`config.mk`:
```
export PLATFORM = asap7
export DESIGN_NAME = mdu_issue_ctrl
export DESIGN_NICKNAME = d
export VERILOG_FILES = /design/src/rtl/mdu_issue_ctrl.sv
export SDC_FILE = /design/constraint.sdc
export NUM_CORES = 1
export LEC_CHECK = 0
export BUFFER_PORTS_ARGS = -buffer_cell BUFx2_ASAP7_75t_R
export CAP_MARGIN = 15
export CORE_UTILIZATION = 35
export CORNER = BC
export DETAILED_ROUTE_END_ITERATION = 8
export PLACE_DENSITY = 0.73
export SLEW_MARGIN = 20
export SYNTH_ARGS = -nofsm -noshare
export SYNTH_HDL_FRONTEND = slang
export SYNTH_SLANG_ARGS = --single-unit
export TNS_END_PERCENT = 1
```
`constraint.sdc`:
```
# times in ps, capacitances in fF
create_clock -name clk -period 360 [get_ports clk]
set_input_delay 0 -clock clk [delete_from_list [all_inputs] [get_ports clk]]
set_output_delay 0 -clock clk [all_outputs]
set_load 1 [all_outputs]
```
`src/rtl/mdu_issue_ctrl.sv`:
```
// MDU issue sequencer: start pulse, latency countdown, D-stage stall.
// Optional MDU_PERF_CNT_EN builds the stall-cycle counter.
module mdu_issue_ctrl #(
  parameter int unsigned MULT_CYCLES = 5,
  parameter int unsigned DIV_CYCLES  = 10
) (
  input  logic        clk,
  input  logic        reset,
  input  logic        E_MDUValid,
  input  logic [3:0]  E_MDUOP,
  input  logic        E_Flush,
  input  logic        D_MDUUse,
  output logic        Start,
  output logic [3:0]  MDUOP,
  output logic [3:0]  Time,
  output logic [1:0]  ReadHILO,
  output logic        Stall,
  output logic        ProtoErr,
  output logic [31:0] PerfStallCnt
);

  localparam logic [3:0] MulT = 4'(MULT_CYCLES);
  localparam logic [3:0] DivT = 4'(DIV_CYCLES);

  localparam logic [3:0] OpMult  = 4'b0001;
  localparam logic [3:0] OpMultu = 4'b0010;
  localparam logic [3:0] OpDiv   = 4'b0011;
  localparam logic [3:0] OpDivu  = 4'b0100;
  localparam logic [3:0] OpMfhi  = 4'b0111;
  localparam logic [3:0] OpMflo  = 4'b1001;

  typedef enum logic {
    IDLE = 1'b0,
    RUN  = 1'b1
  } state_t;

  state_t     state_q, state_d;
  logic [3:0] cnt_q, cnt_d;
  logic       perr_q, perr_d;

  logic       fire;
  logic       is_mul;
  logic       is_div;
  logic       idle;
  logic       start;
  logic [3:0] lat;

  // Op decode and issue qualification
  always_comb begin
    fire   = E_MDUValid & ~E_Flush;
    is_mul = (E_MDUOP == OpMult) | (E_MDUOP == OpMultu);
    is_div = (E_MDUOP == OpDiv) | (E_MDUOP == OpDivu);
    idle   = (state_q == IDLE);
    start  = fire & (is_mul | is_div) & idle;
    lat    = 4'd0;
    unique case (1'b1)
      is_mul:  lat = MulT;
      is_div:  lat = DivT;
      default: lat = 4'd0;
    endcase
  end

  // State, countdown and sticky error registers
  always_ff @(posedge clk) begin
    if (!reset) begin
      state_q <= IDLE;
      cnt_q   <= 4'd0;
      perr_q  <= 1'b0;
    end else begin
      state_q <= state_d;
      cnt_q   <= cnt_d;
      perr_q  <= perr_d;
    end
  end

  // Next state: busy for exactly lat cycles counting the start cycle
  always_comb begin
    state_d = state_q;
    cnt_d   = cnt_q;
    perr_d  = perr_q | (fire & ~idle);
    unique case (state_q)
      IDLE: begin
        if (start) begin
          if (lat <= 4'd1) begin
            state_d = IDLE;
            cnt_d   = 4'd0;
          end else begin
            state_d = RUN;
            cnt_d   = lat - 4'd1;
          end
        end
      end
      RUN: begin
        cnt_d = cnt_q - 4'd1;
        if (cnt_q <= 4'd1) begin
          state_d = IDLE;
          cnt_d   = 4'd0;
        end
      end
      default: begin
        state_d = IDLE;
        cnt_d   = 4'd0;
      end
    endcase
  end

  // Outputs: ops only reach the MDU while it is idle
  always_comb begin
    Start    = start;
    Time     = start ? lat : 4'd0;
    MDUOP    = (fire & idle) ? E_MDUOP : 4'd0;
    ReadHILO = 2'b00;
    if (fire & idle) begin
      if (E_MDUOP == OpMfhi) ReadHILO = 2'b10;
      if (E_MDUOP == OpMflo) ReadHILO = 2'b01;
    end
    Stall    = D_MDUUse & (start | ~idle);
    ProtoErr = perr_q;
  end

`ifdef MDU_PERF_CNT_EN
  logic [31:0] perf_q;

  // Count every stalled cycle outside reset
  always_ff @(posedge clk) begin
    if (!reset) perf_q <= 32'd0;
    else if (Stall) perf_q <= perf_q + 32'd1;
  end

  assign PerfStallCnt = perf_q;
`else
  assign PerfStallCnt = 32'd0;
`endif

endmodule

```
==> results.py, run 1 <==
metrics = {
    "status": {
        "status": "complete, no violations",
    },
    "synthesis": {
        "synthCells": 93,
        "synth_compound_area_share_pct": 19.4,
        "synth_comb_area_leader": "buffers and inverters",
        "yosysWarnings": 1,
        "synthSimpleGateAreaFrac_pct": 24.0,
        "syn-mean-instance-area_um2": 0.0985,
        "synth_area_um2": 9.16,
        "synth_fa_ha_area_share_pct": 0,
        "ys_seq_area_share_pct": 19.1,
        "synth-main-ff-cell": "DFFHQNx1",
        "synth_area_leaders": "BUFx2, DFFHQNx1, OA21x2",
        "yosysMostFrequentCell": "BUFx2",
        "synth-xor-area-share_pct": 3.50,
        "netlist.area_leader.share_pct": 27.1,
        "async_flop_share_pct": 0,
        "netlist_top_cells_count": "BUFx2, AND2x2, INVx1, OA21x2, DFFHQNx1",
        "synth_seq_cells": 6,
        "synthDistinctLibCells": 21,
        "yosysTopAreaCell": "BUFx2",
    },
    "sta": {
        "rsz0062_at_grt": "no",
        "maxSlewViolCount": 0,
        "slew_headroom_pct": 79.2,
        "fmax_mhz": 5130,
        "post-route-min-period_ps": 195,
        "fin_crit_sh_pct": 54.2,
        "worst_pin_slew_ps": 66.6,
        "setup_viol_count_final": 0,
        "fin_skew_ps": 0.919,
        "tns_ps": 0,
        "hold_viol": 0,
    },
    "clocking": {
        "htreeDepth": 1,
        "worstSkewPairLatency_ps": 26,
        "clk_pin_slew_ps": 9,
        "hold_buffers": 1,
        "cts_setup_buffers": 0,
        "cts.sink_count": 6,
        "clockRootBuffer": "BUFx2",
        "cts_buffer_depth": 2,
        "cts_tree": "done",
        "cts_resized": 0,
        "numCtsBuffers": 3,
    },
    "die": {
        "coreArea_um2": 24.7,
        "die_h_um": 7.11,
        "rows": 18,
        "dieWidth_um": 7.11,
        "pin_count": 54,
        "dieArea_um2": 50.6,
        "initial_core_util_pct": 37.1,
    },
    "layout": {
        "multiInputGateArea_um2": 4.30,
        "layout.nets": 125,
        "instances_no_fill": 150,
        "num_antenna_cells": 0,
        "area_growth_pct": 17.5,
        "fill_cells": 138,
        "drive_gt1_share_pct": 41.2,
        "seqCellArea_um2": 1.75,
    },
    "route": {
        "drt-initial-drc-count": 9,
        "drt-total-wl_um": 180,
        "drt_pass1_iterations": 2,
        "vias": 710,
        "wl_per_cell_um": 1.20,
        "route.m3.wl_um": 71,
        "avgViaCountPerCell": 4.73,
        "m2_length_um": 53,
        "drc": 0,
        "m4_length_um": 30,
        "final_antenna_net_count": 0,
    },
    "placement": {
        "hpwlAfterDp_um": 161,
        "gp_congestion": 0.504,
        "place_inst": 146,
        "portBuffers": 21,
    },
    "min_path": {
        "worstHoldPathType": "in -> reg",
    },
    "worst_setup_path": {
        "cp_max_fo": 9,
        "path_cells": "INVx4 -> OR4x1 -> OAI21x1 -> AND2x4 -> BUFx2",
        "cpPeakStageDelay_ps": 63,
        "crit_slowest_cell": "DFFHQNx1",
        "crit_path_end_kind": "primary output",
        "crit_family": "flip-flops",
        "start_kind": "flip-flop",
        "critPathBufInv": 2,
        "path_class": "reg -> out",
        "cp_data_arrival_time_ps": 195,
        "required_ps": 360,
    },
    "global_routing": {
        "grt_pass1_wl_um": 289,
        "grt-ovfl-total": 0,
        "grt_pass1_vias": 764,
        "grt_max_degree": 10,
        "grtUsageTotal_pct": 4.48,
    },
    "pwr": {
        "power_leakage_nw": 6.09,
        "vdd_ir_drop_max_mv": 2.22,
        "p_per_area_nw_per_um2": 6000,
        "power.total_mw": 0.0645,
    },
    "flow_run": {
        "cap_viol_max_count": 0,
    },
}
power by group:
group / internal (mW) / leakage (nW) / switching, mW
sequential: 0.0261 / 0.988 / 0.000789
combinational: 0.00773 / 4.97 / 0.0100
clock: 0.0111 / 0.130 / 0.00885
through the flow:
stage / utilization [%] / hold slack (ps) / instance area (µm²) / setup WS [ps]
floorplan: - / 0.233 / 10.5 / 194
finish: 43.6 / 1.64 / 10.8 / 165
CTS: 43.6 / 1.27 / 10.8 / 165
global placement: 42.4 / 20.7 / 10.5 / 179
global route: 43.6 / 1.10 / 10.8 / 158
detailed placement: 42.4 / 20.8 / 10.5 / 177
tightest hold or removal path, cell delays in order:
cell and delay (ps):
BUFx2 12, AND3x1 11, OA21x2 15
state kept, by name, indices dropped and copies added, names as in the netlist:
name / cells
state_q: 1
ProtoErr: 1
cnt_q: 4
logic make-up (layout without fill, tap and decap cells):
kind of cell	count (synthesis)	after routing
buf+inv	44	34
simple gates	23	23
compound gates	17	17
flops	6	6
xor+xnor	2	2
other cells	1	32
per-layer routing:
layer | up-vias | share of wire (%) | GRT usage, %
M1 | 276 | - | -
M2 | 339 | 29 | 6.69
M3 | 61 | 39 | 7.17
M4 | 34 | 17 | 4.76
M5 | 0 | 13 | 4.10
M6 | 0 | 0 | 0
M7 | - | 0 | 0
layout make-up:
| type | count | area share, % |
|---|---|---|
| multi-input cells | 42 | 40.0 |
| flip-flops and latches | 6 | 16.3 |
| repair buffers | 22 | 14.9 |
| tie cells | 32 | 13.0 |
| well taps | 36 | 9.76 |
| inverters | 9 | 4.07 |
| clock buffers | 3 | 2.03 |
cell usage in the layout, fill, tap and decap left out:
cell	netlist	layout
AO21x1	3	3
OR4x1	2	2
AND4x1	2	2
XNOR2x2	2	2
OA211x2	1	1
NOR2x1	3	3
TIELOx1	1	32
INVx4	1	1
OR2x2	1	1
AND2x2	8	8
AOI21x1	4	4
AND3x1	4	4
OR3x1	1	1
OA21x2	8	8
AND2x4	1	1
DFFHQNx1	6	6
OAI21x1	1	1
INVx1	8	8
BUFx2	34	25
NAND3x1	1	1
worst paths after layout:
check              from  slack, ps  cells past startpoint        to
max reg2reg     state_q        180                      5  cnt_q[0]
min          E_MDUValid          2                      3  ProtoErr
min reg2reg    ProtoErr         47                      2  ProtoErr
max             state_q        165                      5   Time[1]
Power figures use the tool's default switching activity.
==> run 2: changes to the inputs <==
Settings changed: PLACE_DENSITY 0.73 to 0.76.
Clock period 360 ps to 170 ps, I/O delays scaled along.
==> results.py, run 2 (synthesized netlist as in run 1, its figures left out) <==
metrics = {
    "status": {
        "status": "complete, no violations",
    },
    "clocking": {
        "clockRootBuffer": "BUFx2",
        "worstSkewPairLatency_ps": 27,
        "cts_buffer_depth": 2,
        "htreeDepth": 1,
        "numCtsBuffers": 3,
        "clk_pin_slew_ps": 10,
        "cts_tree": "done",
        "cts.sink_count": 6,
    },
    "die": {
        "die_h_um": 7.11,
        "rows": 18,
        "initial_core_util_pct": 37.1,
        "dieWidth_um": 7.11,
        "dieArea_um2": 50.6,
        "coreArea_um2": 24.7,
        "pin_count": 54,
    },
    "layout": {
        "largest_reg_flops": 4,
        "area_growth_pct": 21.8,
        "drive_gt1_share_pct": 43.6,
        "layout.nets": 128,
        "num_antenna_cells": 0,
        "layout_common_cells": "TIELOx1, BUFx2, INVx1, AND2x2, OA21x2",
        "top_register": "cnt_q",
        "fill_cells": 149,
        "final_common_cell": "TIELOx1",
    },
    "route": {
        "drt-initial-drc-count": 3,
        "vias": 713,
        "avgViaCountPerCell": 4.66,
        "drc": 0,
        "drt_pass1_iterations": 2,
        "drt-total-wl_um": 193,
        "final_antenna_net_count": 0,
        "wl_per_cell_um": 1.26,
    },
    "min_path": {
        "min_to": "ProtoErr",
        "worstHoldPathType": "in -> reg",
        "whs_path_depth": 3,
        "min_from": "E_MDUValid",
    },
    "pwr": {
        "power_leakage_nw": 6.62,
        "p_per_area_nw_per_um2": 12700,
        "power.total_mw": 0.141,
        "vdd_ir_drop_max_mv": 5.18,
    },
    "global_routing": {
        "grt-ovfl-total": 0,
        "grt_pass1_vias": 774,
        "grtUsageTotal_pct": 4.75,
        "grt_pass1_wl_um": 306,
        "grt_max_degree": 9,
    },
    "sta": {
        "fin_ws_ps": 1.76,
        "setup_viol_count_final": 0,
        "rsz0062_at_grt": "yes",
        "hold_slack_ps": 1.37,
        "fmax_mhz": 5940,
        "fin_crit_sh_pct": 99.0,
        "post-route-min-period_ps": 168,
        "maxSlewViolCount": 0,
        "worst_pin_slew_ps": 35.8,
        "hold_viol": 0,
        "fin_skew_ps": 0.993,
        "slew_headroom_pct": 88.8,
    },
    "worst_setup_path": {
        "crit_path_start": "state_q",
        "rr_worst_depth": 7,
        "start_kind": "flip-flop",
        "crit_path_end_kind": "primary output",
        "crit_family": "simple AND/OR/NAND/NOR gates",
        "cpPeakStageDelay_ps": 39,
        "r2r_end": "cnt_q[2]",
        "path_class": "reg -> out",
        "critPathBufInv": 3,
        "reg2reg_from": "state_q",
        "r2r_slack_ps": 11,
        "path_cells": "BUFx3 -> INVx4 -> OR4x1 -> OAI21x1 -> AND2x4 -> BUFx2",
        "crit_slowest_cell": "DFFHQNx1",
        "cp_max_fo": 4,
        "cp_data_arrival_time_ps": 168,
        "required_ps": 170,
    },
    "placement": {
        "gp_congestion": 0.503,
        "dp_slack_ps": 15.4,
        "portBuffers": 21,
        "hpwlAfterDp_um": 163,
    },
    "flow_run": {
        "cap_viol_max_count": 0,
    },
}
==> run 2: changes by cell type in the layout (fill, tap and decap cells not counted) <==
cell	change
BUFx3	+4
AND3x4	+1
AND3x1	-1
BUFx2	-1
==> run 2: worst min-delay path, delay by kind of cell <==
family / cells / cell delay [ps]
AOI/OAI and AO/OA: 1 / 15
buffers and inverters: 1 / 13
and+or+nand+nor: 1 / 11
==> run 2: layout make-up <==
class	count	area, µm²	share of cell area, %
timing repair buffer	25	1.88	16.9
multi-input combinational	42	4.42	39.6
tap	36	1.05	9.41
clock buffer	3	0.219	1.96
inverter	9	0.437	3.92
tie	32	1.40	12.5
sequential	6	1.75	15.7
==> run 2: per-stage QoR <==
stage | utilization (%) | instances | area, µm² | TNS, ps
final | 45.2 | 153 | 11.2 | 0
after global routing | 45.2 | 153 | 11.2 | -7.64
after CTS | 44.7 | 153 | 11.0 | 0
after detailed placement | 43.1 | 148 | 10.6 | 0
after global placement | 43.1 | 148 | 10.6 | 0
after floorplan | - | 124 | 10.5 | 0
==> run 2: metal layers <==
layer	track usage, %	vias to the layer above	wire, µm
M7	0	-	0
M4	4.26	33	28
M3	8.11	62	87
M1	-	282	-
M2	7.64	336	56
M5	3.84	0	21
M6	0	0	0
==> run 2: worst max-delay path by stage <==
stage | end | slack, ps | depth (start not counted)
finish | Time[3] | 2 | 6
global route | Time[1] | -3 | 6
CTS | ReadHILO[0] | 0.7 | 5
detailed placement | cnt_q[2] | 15 | 6
global placement | cnt_q[2] | 18 | 6
floorplan | cnt_q[0] | 4 | 6
==> run 2: report_power, final <==
group          switching (mW)  internal (mW)
Clock                  0.0213         0.0235
Sequential            0.00114         0.0551
Combinational          0.0224         0.0180
Total                  0.0448         0.0966
==> run 2: timing repair <==
item	in CTS	in global routing
hold buffers	1	0
endpoints found under the setup margin	2	5
setup buffers	1	0
endpoints found under the hold margin	5	0
pin swaps	1	0
resized for setup	0	3
==> run 3: changes to the inputs <==
Settings changed: CELL_PAD_IN_SITES_DETAIL_PLACEMENT from default to 1, CELL_PAD_IN_SITES_GLOBAL_PLACEMENT from default to 1, CORE_UTILIZATION 35 to 25, HOLD_SLACK_MARGIN from default to 2.0, PLACE_DENSITY 0.76 to 0.79.
==> results.py, run 3 (synthesized netlist as in run 1, its figures left out) <==
metrics = {
    "clocking": {
        "cts_tree": "done",
        "clockRootBuffer": "BUFx2",
        "cts.sink_count": 6,
        "cts_buffer_depth": 2,
        "clk_pin_slew_ps": 10,
        "htreeDepth": 1,
        "numCtsBuffers": 3,
        "worstSkewPairLatency_ps": 27,
    },
    "sta": {
        "slew_headroom_pct": 88.6,
        "hold_slack_ps": 4.17,
        "maxSlewViolCount": 0,
        "hold_viol": 0,
        "post-route-min-period_ps": 167,
        "fin_crit_sh_pct": 98.4,
        "worst_pin_slew_ps": 36.4,
        "fin_ws_ps": 2.73,
        "setup_viol_count_final": 0,
        "rsz0062_at_grt": "yes",
        "fmax_mhz": 5980,
        "fin_skew_ps": 1.38,
    },
    "worst_setup_path": {
        "reg2reg_from": "state_q",
        "critPathMostFrequentCell": "BUFx3",
        "required_ps": 170,
        "cp_max_fo": 4,
        "crit_path_start": "state_q",
        "crit_slowest_cell": "DFFHQNx1",
        "path_class": "reg -> out",
        "start_kind": "flip-flop",
        "cpPeakStageDelay_ps": 39,
        "cp_data_arrival_time_ps": 167,
        "path_cells": "BUFx3 -> INVx4 -> OR4x1 -> OAI21x1 -> AND2x4 -> BUFx3",
        "crit_path_end_kind": "primary output",
    },
    "pwr": {
        "power_leakage_nw": 7.00,
        "vdd_ir_drop_max_mv": 1.76,
        "p_per_area_nw_per_um2": 12200,
    },
    "die": {
        "dieArea_um2": 64.8,
        "coreArea_um2": 35.6,
        "initial_core_util_pct": 25.7,
        "rows": 22,
        "pin_count": 54,
        "dieWidth_um": 8.05,
        "die_h_um": 8.05,
    },
    "layout": {
        "largest_reg_flops": 4,
        "num_antenna_cells": 0,
        "area_growth_pct": 27.2,
        "fill_cells": 255,
        "final_common_cell": "TIELOx1",
        "drive_gt1_share_pct": 45.5,
        "layout_common_cells": "TIELOx1, BUFx2, BUFx3",
        "layout.nets": 132,
        "top_register": "cnt_q",
    },
    "route": {
        "vias": 749,
        "final_antenna_net_count": 0,
        "drc": 0,
        "drt-total-wl_um": 222,
        "wl_per_cell_um": 1.35,
        "avgViaCountPerCell": 4.54,
        "drt_pass1_iterations": 2,
        "drt-initial-drc-count": 3,
    },
    "placement": {
        "dp_slack_ps": 15.8,
        "portBuffers": 21,
        "gp_congestion": 0.505,
        "hpwlAfterDp_um": 188,
    },
    "min_path": {
        "min_from": "reset",
        "worstHoldPathType": "in -> reg",
    },
    "global_routing": {
        "grt_pass1_wl_um": 353,
        "grtUsageTotal_pct": 4.30,
        "grt_max_degree": 9,
        "grt-ovfl-total": 0,
        "grt_pass1_vias": 829,
    },
    "flow_run": {
        "cap_viol_max_count": 0,
    },
    "status": {
        "status": "complete, no violations",
    },
}
## run 3: cell types whose count changed in the layout (fill, tap and decap cells not counted), sizes merged
| cell | change |
|---|---|
| BUF | +4 |
## run 3: final timing paths
kind / depth (start not counted) / slack [ps] / to
hold reg to reg: 2 / 47 / ProtoErr
hold / removal: 3 / 4 / ProtoErr
setup reg to reg: 7 / 5 / cnt_q[0]
setup / recovery: 6 / 3 / Time[1]
## run 3: per-layer routing
layer | up-vias | GRT usage [%] | wire, µm
M4 | 33 | 2.45 | 26
M3 | 69 | 9.42 | 109
M1 | 290 | - | -
M7 | - | 0 | 0
M5 | 0 | 2.78 | 20
M2 | 357 | 6.40 | 66
M6 | 0 | 0 | 0
## run 3: area by class of cell
class                           count  area, µm²  share of cell area, %
Multi-Input combinational cell     42       4.32                   37.0
Timing Repair Buffer               29       2.25                   19.3
Sequential cell                     6       1.75                   15.0
Tie cell                           32       1.40                   12.0
Tap cell                           44       1.28                   11.0
Inverter                            9      0.437                   3.75
Clock buffer                        3      0.219                   1.88
## run 3: critical path, delay by kind of cell, from the launching register on
kind,cells,cell delay (ps)
and+or+nand+nor,2,48
buffers and inverters,3,34
DFF,1,39
AOI/OAI and AO/OA,1,19
## run 3: report_power, final
part / total (mW) / switching [mW] / internal [mW]
sequential: 0.0563 / 0.00115 / 0.0552
combinational: 0.0423 / 0.0231 / 0.0192
clock: 0.0438 / 0.0203 / 0.0235
total: 0.142 / 0.0445 / 0.0979
## run 3: timing repair
action / 4_1_cts / 5_1_grt
pin swaps: 1 / 4
setup buffers: 1 / 3
resized for setup: 1 / 3
hold buffers: 2 / 0
setup endpoints to repair: 2 / 5
endpoints found under the hold margin: 5 / 0
## run 3: metrics by stage
stage | util (%) | instance area, µm² | instances | total power, mW | setup TNS [ps]
after floorplan | - | 10.5 | 124 | 0.0992 | 0
after global placement | 30.5 | 10.9 | 156 | 0.0955 | 0
after detailed placement | 30.5 | 10.9 | 156 | 0.0961 | 0
after CTS | 31.9 | 11.3 | 162 | 0.141 | 0
after global routing | 32.7 | 11.6 | 165 | 0.148 | -6.77
final | 32.7 | 11.6 | 165 | 0.142 | 0
